==> src/rtl/instr_encoder.sv <==
// Encodes operation descriptors into 32-bit instruction words and streams them to instruction memory through a 4-deep FIFO.
// Optional feature: define INSTR_ENCODER_SWP_EN to make op_sel 18 (SWP) legal.
module instr_encoder #(
  parameter int ADDR_W    = 8,
  parameter int BASE_ADDR = 0
) (
  input  logic              clk,
  input  logic              rst,
  input  logic              restart,
  input  logic              in_valid,
  output logic              in_ready,
  input  logic [4:0]        op_sel,
  input  logic [4:0]        dest,
  input  logic [4:0]        src1,
  input  logic [4:0]        src2,
  input  logic [15:0]       imm,
  output logic              imem_we,
  input  logic              imem_ready,
  output logic [ADDR_W-1:0] imem_addr,
  output logic [31:0]       imem_wdata,
  output logic              err,
  output logic [15:0]       words_written
);

  localparam logic [ADDR_W-1:0] BASE = ADDR_W'(BASE_ADDR);

  logic [5:0]  opc;
  logic        rtype, legal;
  logic [4:0]  d_f, s1_f, s2_f;
  logic [31:0] enc_word;

  always_comb begin
    opc   = 6'h00;
    rtype = 1'b1;
    legal = 1'b1;
    d_f   = dest;
    s1_f  = src1;
    s2_f  = src2;
    case (op_sel)
      5'd0:  begin d_f = '0; s1_f = '0; s2_f = '0; end
      5'd1:  opc = 6'h01;
      5'd2:  opc = 6'h03;
      5'd3:  opc = 6'h05;
      5'd4:  opc = 6'h06;
      5'd5:  opc = 6'h07;
      5'd6:  opc = 6'h08;
      5'd7:  opc = 6'h09;
      5'd8:  opc = 6'h0A;
      5'd9:  opc = 6'h0B;
      5'd10: opc = 6'h0C;
      5'd11: begin opc = 6'h20; rtype = 1'b0; end
      5'd12: begin opc = 6'h21; rtype = 1'b0; end
      5'd13: begin opc = 6'h24; rtype = 1'b0; end
      5'd14: begin opc = 6'h25; rtype = 1'b0; end
      5'd15: begin opc = 6'h28; rtype = 1'b0; d_f = '0; end
      5'd16: begin opc = 6'h29; rtype = 1'b0; end
      5'd17: begin opc = 6'h2A; rtype = 1'b0; d_f = '0; s1_f = '0; end
`ifdef INSTR_ENCODER_SWP_EN
      5'd18: begin opc = 6'h3F; s2_f = '0; end
`else
      5'd18: legal = 1'b0;
`endif
      default: legal = 1'b0;
    endcase
  end

  // NOP (op 0) keeps opc and every field at zero, so it falls out as an all-zero R-type word.
  assign enc_word = {opc, d_f, s1_f, rtype ? {s2_f, 11'b0} : imm};

  logic [3:0][31:0]  mem_q;
  logic [1:0]        wr_ptr_q, rd_ptr_q;
  logic [2:0]        cnt_q, cnt_d;
  logic [ADDR_W-1:0] addr_q, addr_d;
  logic [15:0]       ww_q, ww_d;
  logic              err_q;
  logic              accept, push, pop;

  assign in_ready = (cnt_q < 3'd4);
  assign accept   = in_valid & in_ready;
  assign push     = accept & legal & ~restart;
  assign imem_we  = (cnt_q != 3'd0);
  assign pop      = imem_we & imem_ready & ~restart;

  always_comb begin
    cnt_d  = cnt_q;
    addr_d = addr_q;
    ww_d   = ww_q;
    if (restart) begin
      cnt_d  = '0;
      addr_d = BASE;
    end else begin
      case ({push, pop})
        2'b10:   cnt_d = cnt_q + 3'd1;
        2'b01:   cnt_d = cnt_q - 3'd1;
        default: cnt_d = cnt_q;
      endcase
      if (pop) begin
        addr_d = addr_q + ADDR_W'(4);
        if (ww_q != 16'hFFFF) ww_d = ww_q + 16'd1;
      end
    end
  end

  always_ff @(posedge clk or negedge rst) begin
    if (!rst) begin
      mem_q    <= '0;
      wr_ptr_q <= '0;
      rd_ptr_q <= '0;
      cnt_q    <= '0;
      addr_q   <= BASE;
      ww_q     <= '0;
      err_q    <= 1'b0;
    end else begin
      cnt_q  <= cnt_d;
      addr_q <= addr_d;
      ww_q   <= ww_d;
      err_q  <= accept & ~legal;
      if (restart) begin
        wr_ptr_q <= '0;
        rd_ptr_q <= '0;
      end else begin
        if (push) begin
          mem_q[wr_ptr_q] <= enc_word;
          wr_ptr_q        <= wr_ptr_q + 2'd1;
        end
        if (pop) rd_ptr_q <= rd_ptr_q + 2'd1;
      end
    end
  end

  // Empty FIFO presents zero rather than a stale entry.
  assign imem_wdata    = imem_we ? mem_q[rd_ptr_q] : 32'h0;
  assign imem_addr     = addr_q;
  assign err           = err_q;
  assign words_written = ww_q;

endmodule

==> config.mk <==
export PLATFORM = asap7
export DESIGN_NAME = instr_encoder
export DESIGN_NICKNAME = d
export VERILOG_FILES = /design/src/rtl/instr_encoder.sv
export SDC_FILE = /design/constraint.sdc
export NUM_CORES = 1
export LEC_CHECK = 0
export BUFFER_PORTS_ARGS = -buffer_cell BUFx4_ASAP7_75t_R
export CORE_MARGIN = 2
export CORE_UTILIZATION = 45
export CORNER = TC
export CTS_BUF_LIST = BUFx4_ASAP7_75t_R
export DETAILED_ROUTE_END_ITERATION = 10
export GPL_TIMING_DRIVEN = 0
export PLACE_DENSITY = 0.76
export SLEW_MARGIN = 25
export SYNTH_ARGS = -nofsm -noshare
export SYNTH_HDL_FRONTEND = slang
export SYNTH_SLANG_ARGS = --single-unit
export TNS_END_PERCENT = 100
==> constraint.sdc <==
# times in ps, capacitances in fF
create_clock -name clk -period 460 [get_ports clk]
set_input_delay 46 -clock clk [delete_from_list [all_inputs] [get_ports clk]]
set_output_delay 46 -clock clk [all_outputs]
set_load 1 [all_outputs]
==> results of run 1 <==
==> report_power, final <==
group / internal, mW / total (mW) / leakage [nW] / switching [mW]
Clock: 0.0853 / 0.224 / 3.13 / 0.139
Combinational: 0.378 / 0.665 / 93.4 / 0.287
Sequential: 0.468 / 0.536 / 27.9 / 0.0685
==> layout make-up <==
class	instances	area, sq um
Clock inverter	10	0.714
Multi-Input combinational cell	565	55.4
Sequential cell	154	58.4
Buffer	63	6.59
Tie cell	157	6.87
Fill cell	1468	124
Tap cell	122	3.56
Clock buffer	20	2.04
Inverter	99	4.33
Timing Repair Buffer	101	11.1
==> stage by stage <==
step / hold slack, ps / instances / setup slack (ps) / total power, mW / cell area [sq um]
5_1_grt: 0.618 / 1291 / 50.9 / 1.48 / 149
4_1_cts: 3.30 / 1291 / 64.6 / 1.43 / 149
6_report: 5.19 / 1291 / 64.3 / 1.43 / 149
2_1_floorplan: 24.8 / 1038 / 159 / 1.01 / 132
3_3_place_gp: 61.7 / 1252 / 140 / 1.21 / 145
3_5_place_dp: 49.5 / 1255 / 139 / 1.21 / 146
==> cell families after synthesis <==
kind of cell / after synthesis / share of synthesized area [%]
xor gates and xnor gates: 19 / 2.44
DFF: 154 / 46.8
adders and majority gates: 1 / 0.164
and+or+nand+nor: 294 / 21.0
other: 2 / 0.0701
AOI/OAI and AO/OA: 251 / 20.8
buffers and inverters: 162 / 8.75
==> state kept, by name (all words and copies together) (netlist names) <==
signal,count
mem_q,124
words_written,16
imem_addr,6
cnt_q,3
rd_ptr_q,2
wr_ptr_q,2
err,1
==> cell usage in the layout, fill, tap and decap left out, types with 2 or more instances in the layout <==
cell	count
DFFASRHQNx1_ASAP7_75t_R	154
TIEHIx1_ASAP7_75t_R	154
NAND2x1_ASAP7_75t_R	153
OA21x2_ASAP7_75t_R	119
BUFx4_ASAP7_75t_R	111
INVx1_ASAP7_75t_R	99
OA211x2_ASAP7_75t_R	65
AO21x1_ASAP7_75t_R	55
BUFx2_ASAP7_75t_R	46
AND2x2_ASAP7_75t_R	40
NOR2x1_ASAP7_75t_R	29
AND3x1_ASAP7_75t_R	24
OR3x1_ASAP7_75t_R	20
XNOR2x2_ASAP7_75t_R	18
OR4x1_ASAP7_75t_R	13
BUFx6f_ASAP7_75t_R	10
OR2x2_ASAP7_75t_R	7
BUFx12f_ASAP7_75t_R	6
OAI21x1_ASAP7_75t_R	6
BUFx3_ASAP7_75t_R	5
INVx2_ASAP7_75t_R	4
INVx3_ASAP7_75t_R	4
AOI21x1_ASAP7_75t_R	3
BUFx4f_ASAP7_75t_R	3
TIELOx1_ASAP7_75t_R	3
AND4x1_ASAP7_75t_R	2
OR5x1_ASAP7_75t_R	2
BUFx24_ASAP7_75t_R	2
==> repair_timing <==
action | CTS | global route
endpoints found under the hold margin | 42 | 0
hold buffers | 6 | 0
endpoints found under the setup margin | 0 | 0
==> layer usage <==
| layer | track usage (%) | vias to the layer above |
|---|---|---|
| M1 | - | 3290 |
| M2 | 18.3 | 4941 |
| M3 | 16.1 | 543 |
| M4 | 2.32 | 88 |
| M5 | 2.44 | 2 |
| M6 | 0 | 0 |
| M7 | 0 | - |
==> path summary, 6_finish.rpt <==
kind	startpoint	end	slack [ps]	depth (start not counted)
min in group asynchronous	rst	mem_q[88]	9	4
worst min register to register	words_written[15]	words_written[14]	61	1
max in group asynchronous	rst	imem_addr[5]	364	4
worst max register to register	cnt_q[2]	cnt_q[2]	137	7
worst max-delay path	rd_ptr_q[0]	imem_wdata[31]	64	6
worst min-delay path	imm[8]	mem_q[40]	5	3
==> worst min-delay path, cell delays in order <==
cell,delay [ps]
BUFx4_ASAP7_75t_R,22
AND3x1_ASAP7_75t_R,15
AO21x1_ASAP7_75t_R,17
==> flow_metrics.py, run 1 <==
metrics = {
    "setup_path": {
        "timing.critical_path.fanout_max": 10,
        "crit_required_ps": 414,
        "timing.critical_path.to_type": "output port",
        "startpoint_type": "flip-flop",
        "cp_slowest_stage_delay_ps": 57,
        "critical-path-slowest-cell": "DFFASRHQNx1_ASAP7_75t_R",
        "cp_data_arrival_time_ps": 350,
        "setup.worst_path.class": "reg -> out",
        "path_cells": "BUFx2 > BUFx2 > BUFx2 > OA211x2 > OA21x2 > BUFx4",
        "timing.critical_path.buf_inv": 4,
        "worst_path_most_repeated_cell": "BUFx2_ASAP7_75t_R",
        "crit_family": "buffers and inverters",
    },
    "timing": {
        "worst_slew_pin_slew_ps": 191,
        "period_needed_ps": 396,
        "clock-skew-final_ps": 5.84,
        "slew_viol_final": 0,
        "slew_headroom_pct": 40.2,
        "final_min_period_over_clock_period_pct": 86.0,
        "final.setup.tns_ps": 0,
        "finalSetupViolCount": 0,
        "max_freq_mhz": 2530,
        "hold_viol_final": 0,
        "rsz0062_at_grt": "no",
    },
    "global_route": {
        "grt.overflow.total": 0,
        "vias_in_the_first_global_route": 8128,
        "groute.usage.overall_pct": 8.00,
        "grt_first_pass_wirelength_um": 4390,
        "grt_start_max_net_pins": 42,
    },
    "cts": {
        "tritoncts_num_sinks": 154,
        "clock_tree.htree_level_count": 4,
        "clock_path_buffers": 2,
        "clk_root_buffer_cell": "BUFx4_ASAP7_75t_R",
        "path_clk_slew_ps": 26,
        "cts_resized": 0,
        "cts_buffers": 17,
        "tritoncts": "done",
        "insertion_delay_ps": 78,
        "cts_setup_buffers": 0,
    },
    "yosys": {
        "synthesis.instances": 883,
        "ys.warnings.count": 1,
        "netlist-cell-type-count": 33,
        "synth.top_cells.by_area": "DFFASRHQNx1_ASAP7_75t_R (47%), NAND2x1_ASAP7_75t_R (11%), OA21x2_ASAP7_75t_R (9.7%), OA211x2_ASAP7_75t_R (6.1%), AO21x1_ASAP7_75t_R (3.9%)",
        "post_synth_most_frequent_cells": "DFFASRHQNx1_ASAP7_75t_R (154), NAND2x1_ASAP7_75t_R (153), OA21x2_ASAP7_75t_R (119), INVx1_ASAP7_75t_R (99), OA211x2_ASAP7_75t_R (65)",
        "synthMostInstantiatedCell": "DFFASRHQNx1_ASAP7_75t_R",
        "netlist.top_cell.by_area": "DFFASRHQNx1_ASAP7_75t_R",
        "synth_sequential_area_ratio_pct": 46.8,
        "synth.ff_latch_count": 154,
        "async_flop_share_pct": 100,
        "synthesis.area_per_instance_sq_um": 0.141,
        "synth_top_area_share_pct": 46.8,
        "ys_dominant_reg_cell": "DFFASRHQNx1_ASAP7_75t_R",
        "post_synth_instance_area_sq_um": 125,
    },
    "routing": {
        "drt_iter0_markers": 221,
        "via_per_inst": 6.87,
        "drt-pass1-iter-count": 4,
        "m4_length_um": 284,
        "drt.antenna.violating_nets": 0,
        "routed_wire_length_per_instance_um": 2.19,
        "routed-wl-m3_um": 1400,
        "route.detailed.drc": 0,
        "via_count": 8864,
        "dr.max_layer_used": "M6",
        "postRouteWirelength_um": 2830,
        "m2Wirelength_um": 1030,
    },
    "power_and_ir_drop": {
        "p_leak_nw": 124,
        "irDropWorstVdd_uv": 4210,
        "power-per-cell-area_mw_per_mm2": 9570,
    },
    "place": {
        "place.detailed.hpwl_um": 2060,
        "io_buffers": 92,
        "global_placement_routability_congestion": 0.554,
    },
    "final_layout": {
        "post-route-util_pct": 54.6,
        "finalNetCount": 1200,
        "num_antenna_cells": 0,
        "layout-drive-gt1-share_pct": 38.2,
        "flow.area_growth_from_synthesis_pct": 19.4,
    },
    "floorplan": {
        "die_height_um": 20.7,
        "floorplan.die_area_sq_um": 427,
        "initial_utilization_pct": 45.7,
        "design.portCount": 100,
        "floorplan.core_area_sq_um": 273,
        "row_count": 61,
        "dieWidth_um": 20.7,
    },
    "worst_hold_path": {
        "worstHoldPathType": "in -> reg",
    },
    "run_status": {
        "status": "finished clean",
    },
    "flow_run": {
        "timing.max_cap.violations": 0,
    },
}
Note: power is estimated with default switching activity, not from simulation.
==> inputs of run 2 (changes only) <==
--- a/config.mk
+++ b/config.mk
@@ -12,7 +12,8 @@
 export CTS_BUF_LIST = BUFx4_ASAP7_75t_R
 export DETAILED_ROUTE_END_ITERATION = 10
 export GPL_TIMING_DRIVEN = 0
-export PLACE_DENSITY = 0.76
+export PLACE_DENSITY = 0.79
+export RECOVER_POWER = 25
 export SLEW_MARGIN = 25
 export SYNTH_ARGS = -nofsm -noshare
 export SYNTH_HDL_FRONTEND = slang
==> constraint.sdc (replaced) <==
# times in ps, capacitances in fF
create_clock -name clk -period 326 [get_ports clk]
set_input_delay 32.6 -clock clk [delete_from_list [all_inputs] [get_ports clk]]
set_output_delay 32.6 -clock clk [all_outputs]
set_load 1 [all_outputs]
==> flow_metrics.py, run 2 (synthesized netlist as in run 1, its figures left out) <==
metrics = {
    "place": {
        "global_placement_routability_congestion": 0.562,
        "io_buffers": 92,
        "place.detailed.hpwl_um": 2050,
    },
    "setup_path": {
        "timing.critical_path.buf_inv": 4,
        "path_cells": "BUFx6f > BUFx12f > BUFx12f > OA211x2 > OA21x2 > BUFx6f",
        "cp_slowest_stage_delay_ps": 74,
        "timing.critical_path.fanout_max": 7,
        "critical-path-slowest-cell": "DFFASRHQNx1_ASAP7_75t_R",
        "cp_data_arrival_time_ps": 309,
        "crit_family": "buffers and inverters",
        "startpoint_type": "flip-flop",
        "worst-path-stages": 6,
        "crit_required_ps": 293,
        "timing.critical_path.to_type": "output port",
        "rr_worst_depth": 6,
        "setup.worst_path.class": "reg -> out",
    },
    "cts": {
        "clk_root_buffer_cell": "BUFx4_ASAP7_75t_R",
        "tritoncts_num_sinks": 154,
        "insertion_delay_ps": 78,
        "tritoncts": "done",
        "cts_buffers": 17,
        "clock_path_buffers": 2,
        "clock_tree.htree_level_count": 4,
        "path_clk_slew_ps": 26,
    },
    "global_route": {
        "groute.usage.overall_pct": 8.18,
        "grt.overflow.total": 0,
        "grt_first_pass_wirelength_um": 4490,
        "vias_in_the_first_global_route": 8315,
        "grt_start_max_net_pins": 63,
    },
    "routing": {
        "drt-pass1-iter-count": 4,
        "drt_iter0_markers": 156,
        "route.detailed.drc": 0,
        "routed_wire_length_per_instance_um": 2.18,
        "m4_length_um": 343,
        "postRouteWirelength_um": 2900,
        "via_per_inst": 6.83,
        "drt.antenna.violating_nets": 0,
        "routed-wl-m3_um": 1460,
        "via_count": 9098,
        "m2Wirelength_um": 995,
    },
    "final_layout": {
        "post-route-util_pct": 56.7,
        "finalNetCount": 1239,
        "largest_reg_flops": 124,
        "layout-drive-gt1-share_pct": 40.4,
        "largest_reg_by_ff_count": "mem_q",
        "flow.area_growth_from_synthesis_pct": 24.1,
        "num_antenna_cells": 0,
        "most-common-layout-cells": "DFFASRHQNx1_ASAP7_75t_R (154), TIEHIx1_ASAP7_75t_R (154), NAND2x1_ASAP7_75t_R (153)",
    },
    "worst_hold_path": {
        "worstHoldPathType": "in -> reg",
        "whs_path_depth": 3,
    },
    "floorplan": {
        "row_count": 61,
        "initial_utilization_pct": 45.7,
        "floorplan.core_area_sq_um": 273,
        "dieWidth_um": 20.7,
        "design.portCount": 100,
        "floorplan.die_area_sq_um": 427,
        "die_height_um": 20.7,
    },
    "timing": {
        "max_freq_mhz": 2930,
        "clock-skew-final_ps": 5.71,
        "final_min_period_over_clock_period_pct": 105,
        "final.setup.tns_ps": -395,
        "period_needed_ps": 342,
        "worst_slew_pin_slew_ps": 283,
        "final.setup.worst_slack_ps": -15.7,
        "slew_viol_final": 0,
        "hold_viol_final": 0,
        "rsz0062_at_grt": "yes",
        "finalSetupViolCount": 31,
        "slew_headroom_pct": 11.5,
    },
    "power_and_ir_drop": {
        "power-per-cell-area_mw_per_mm2": 14000,
        "irDropWorstVdd_uv": 7620,
        "p_leak_nw": 136,
    },
    "flow_run": {
        "timing.max_cap.violations": 0,
    },
    "run_status": {
        "status": "complete, but fails checks",
        "violations_in_the_final_reports": "setup timing",
    },
}
==> run 2: area by class of cell <==
class	instances	area, sq um
Sequential cell	154	58.4
Inverter	99	4.36
Clock inverter	14	1.04
Fill cell	1405	118
Buffer	63	8.19
Multi-Input combinational cell	565	55.4
Tie cell	157	6.87
Tap cell	122	3.56
Clock buffer	18	1.84
Timing Repair Buffer	140	15.2
==> run 2: worst min-delay path: stages <==
cell and delay, ps:
BUFx4_ASAP7_75t_R 25, AND5x1_ASAP7_75t_R 22, OA21x2_ASAP7_75t_R 22
==> run 2: repair_timing <==
action                                  4_1_cts  5_1_grt
cloned                                        7        0
setup buffers                                 2        4
pin swaps                                    24        8
hold endpoints to repair                     81        5
endpoints found under the setup margin       33       34
gates resized for setup                     110        1
hold buffers                                 27        5
==> run 2: worst paths after layout <==
kind / slack, ps / end / startpoint
setup / recovery: -16 / imem_wdata[27] / rd_ptr_q[0]
hold / removal: 7 / cnt_q[2] / imem_ready
setup reg to reg: 11 / words_written[8] / words_written[0]
hold reg to reg: 60 / words_written[14] / words_written[15]
max in group asynchronous: 34 / mem_q[19] / rst
min in group asynchronous: 22 / mem_q[24] / rst
==> run 2: layer usage <==
metal / vias to the layer above / global-route usage [%] / part of all wire (%)
M7: - / 0 / 0
M6: 0 / 0 / 0
M5: 0 / 2.38 / 3.6
M4: 91 / 2.39 / 12
M3: 673 / 16.8 / 50
M2: 4964 / 18.4 / 34
M1: 3370 / - / -
==> run 2: through the flow <==
stage | instances | hold WS [ps] | power [mW] | setup WS [ps] | instance area (sq um)
floorplan | 1038 | 11.4 | 1.43 | 24.5 | 132
global placement | 1252 | 59.1 | 1.70 | 5.30 | 145
detailed placement | 1255 | 23.3 | 1.72 | 1.07 | 146
CTS | 1323 | 0.0757 | 2.17 | -13.1 | 155
global route | 1332 | 1.69 | 2.25 | -24.3 | 155
finish | 1332 | 6.78 | 2.17 | -15.7 | 155
==> run 2: where the power goes <==
part           switching (mW)  total (mW)  internal (mW)
clock                   0.207       0.322          0.115
combinational           0.447        1.10          0.651
sequential             0.0939       0.754          0.660
==> inputs of run 3 (changes only) <==
--- a/config.mk
+++ b/config.mk
@@ -6,13 +6,15 @@
 export NUM_CORES = 1
 export LEC_CHECK = 0
 export BUFFER_PORTS_ARGS = -buffer_cell BUFx4_ASAP7_75t_R
+export CELL_PAD_IN_SITES_DETAIL_PLACEMENT = 1
+export CELL_PAD_IN_SITES_GLOBAL_PLACEMENT = 2
 export CORE_MARGIN = 2
-export CORE_UTILIZATION = 45
+export CORE_UTILIZATION = 37
 export CORNER = TC
 export CTS_BUF_LIST = BUFx4_ASAP7_75t_R
 export DETAILED_ROUTE_END_ITERATION = 10
 export GPL_TIMING_DRIVEN = 0
-export PLACE_DENSITY = 0.79
+export PLACE_DENSITY = 0.75
 export RECOVER_POWER = 25
 export SLEW_MARGIN = 25
 export SYNTH_ARGS = -nofsm -noshare
==> flow_metrics.py, run 3 (synthesized netlist as in run 1, its figures left out) <==
metrics = {
    "timing": {
        "slew_viol_final": 0,
        "period_needed_ps": 348,
        "slew_headroom_pct": 10.0,
        "finalSetupViolCount": 31,
        "final_min_period_over_clock_period_pct": 107,
        "rsz0062_at_grt": "yes",
        "final.setup.worst_slack_ps": -22.1,
        "worst_slew_pin_slew_ps": 288,
        "max_freq_mhz": 2870,
        "clock-skew-final_ps": 6.24,
        "hold_viol_final": 0,
        "final.hold.worst_slack_ps": 7.14,
    },
    "routing": {
        "via_per_inst": 6.84,
        "drt_iter0_markers": 205,
        "via_count": 9214,
        "drt.antenna.violating_nets": 0,
        "route.detailed.drc": 0,
        "postRouteWirelength_um": 3380,
        "routed_wire_length_per_instance_um": 2.50,
        "drt-pass1-iter-count": 4,
    },
    "final_layout": {
        "flow.area_growth_from_synthesis_pct": 25.0,
        "largest_reg_flops": 124,
        "num_antenna_cells": 0,
        "stdcell_count": 1348,
        "most-common-layout-cells": "DFFASRHQNx1_ASAP7_75t_R (154), TIEHIx1_ASAP7_75t_R (154), NAND2x1_ASAP7_75t_R (147)",
        "fillCellCount": 2207,
        "largest_reg_by_ff_count": "mem_q",
        "finalNetCount": 1243,
        "layout-drive-gt1-share_pct": 41.2,
    },
    "worst_hold_path": {
        "worstHoldPathType": "in -> reg",
    },
    "power_and_ir_drop": {
        "power_share_of_the_sequential_group_pct": 34.3,
        "pwr-share-comb_pct": 50.9,
        "power_switching_share_pct": 35.1,
        "irDropWorstVdd_uv": 4780,
        "internal-power_mw": 1.43,
        "power.switching_mw": 0.774,
        "power-per-cell-area_mw_per_mm2": 14100,
        "pwr-share-clk_pct": 14.8,
        "p_leak_nw": 137,
    },
    "cts": {
        "clock_tree.htree_level_count": 4,
        "insertion_delay_ps": 79,
        "tritoncts": "done",
        "tritoncts_num_sinks": 154,
        "cts_buffers": 17,
        "path_clk_slew_ps": 28,
        "clock_path_buffers": 2,
        "clk_root_buffer_cell": "BUFx4_ASAP7_75t_R",
    },
    "run_status": {
        "status": "complete, but fails checks",
        "violations_in_the_final_reports": "setup timing",
    },
    "global_route": {
        "grt_first_pass_wirelength_um": 5020,
        "grt_start_max_net_pins": 63,
        "grt.overflow.total": 0,
        "groute.usage.overall_pct": 8.07,
        "vias_in_the_first_global_route": 8539,
    },
    "setup_path": {
        "path_cells": "BUFx3 > BUFx12f > BUFx6f > NAND2x1 > OA211x2 > OA21x2 > BUFx4",
        "critical-path-slowest-cell": "DFFASRHQNx1_ASAP7_75t_R",
        "startpoint_type": "flip-flop",
        "crit_required_ps": 293,
        "timing.critical_path.to_type": "output port",
        "timing.critical_path.fanout_max": 8,
        "crit_family": "buffers and inverters",
        "setup.worst_path.class": "reg -> out",
        "cp_slowest_stage_delay_ps": 67,
        "timing.critical_path.buf_inv": 4,
        "cp_data_arrival_time_ps": 316,
    },
    "floorplan": {
        "floorplan.die_area_sq_um": 500,
        "initial_utilization_pct": 37.7,
        "floorplan.core_area_sq_um": 331,
        "dieWidth_um": 22.4,
        "design.portCount": 100,
        "die_height_um": 22.4,
        "row_count": 67,
    },
    "place": {
        "global_placement_routability_congestion": 0.556,
        "place_inst": 1266,
        "io_buffers": 92,
        "place.detailed.hpwl_um": 2260,
    },
    "flow_run": {
        "timing.max_cap.violations": 0,
    },
}
## run 3: metal layers
layer	wire (um)	vias to the layer above	part of all wire (%)	GRT usage (%)
M1	-	3378	-	-
M2	1380	5379	41	18.2
M3	1690	377	50	16.6
M4	217	76	6.4	2.74
M5	75	2	2.2	1.64
M6	0	2	0	0
M7	6	-	0.18	0.112
## run 3: power groups by stage
stage	logic [mW]	clock network, mW	registers [mW]
floorplan	0.670	0	0.760
global placement	0.949	0	0.772
detailed placement	0.959	0	0.771
CTS	1.08	0.331	0.754
global route	1.18	0.349	0.763
finish	1.12	0.326	0.755
## run 3: path summary, 6_finish.rpt
path / startpoint / to / slack (ps) / cells past startpoint
worst max register to register: words_written[0] / words_written[8] / 15 / 6
max in group asynchronous: rst / mem_q[68] / 183 / 5
worst min register to register: words_written[15] / words_written[14] / 61 / 1
worst max-delay path: rd_ptr_q[0] / imem_wdata[2] / -22 / 7
worst min-delay path: imm[9] / mem_q[41] / 7 / 4
min in group asynchronous: rst / mem_q[89] / 20 / 5
## run 3: cell type report
cell class	instances	area (sq um)	share of cell area, %
Buffer	63	8.60	5.52
Timing Repair Buffer	144	15.2	9.76
Clock buffer	18	1.84	1.18
Inverter	99	4.37	2.80
Clock inverter	14	1.01	0.645
Tap cell	134	3.91	2.51
Sequential cell	154	58.4	37.4
Tie cell	157	6.87	4.40
Multi-Input combinational cell	565	55.8	35.8
## run 3: what timing repair did
item	in CTS	in global routing
endpoints found under the hold margin	84	11
hold buffers	27	6
gates resized for setup	69	42
pin swaps	6	22
setup endpoints to repair	35	41
gates cloned	5	3
setup buffers	5	2
## run 3: through the flow
step	instance area (sq um)	TNS [ps]	setup slack, ps	utilization [%]	power (mW)
2_1_floorplan	132	0	24.5	-	1.43
5_1_grt	156	-954	-35.5	47.1	2.29
3_3_place_gp	145	-2.84	-2.84	43.8	1.72
4_1_cts	154	-610	-23.2	46.6	2.16
6_report	156	-531	-22.1	47.1	2.20
3_5_place_dp	146	-4.91	-4.91	44.0	1.73
## run 3: worst reg2reg max path: stages (launching register included)
cell	delay, ps
DFFASRHQNx1_ASAP7_75t_R	73
OR4x1_ASAP7_75t_R	50
OR5x1_ASAP7_75t_R	61
NOR3x1_ASAP7_75t_R	26
BUFx3_ASAP7_75t_R	34
OR3x1_ASAP7_75t_R	26
XNOR2x2_ASAP7_75t_R	25
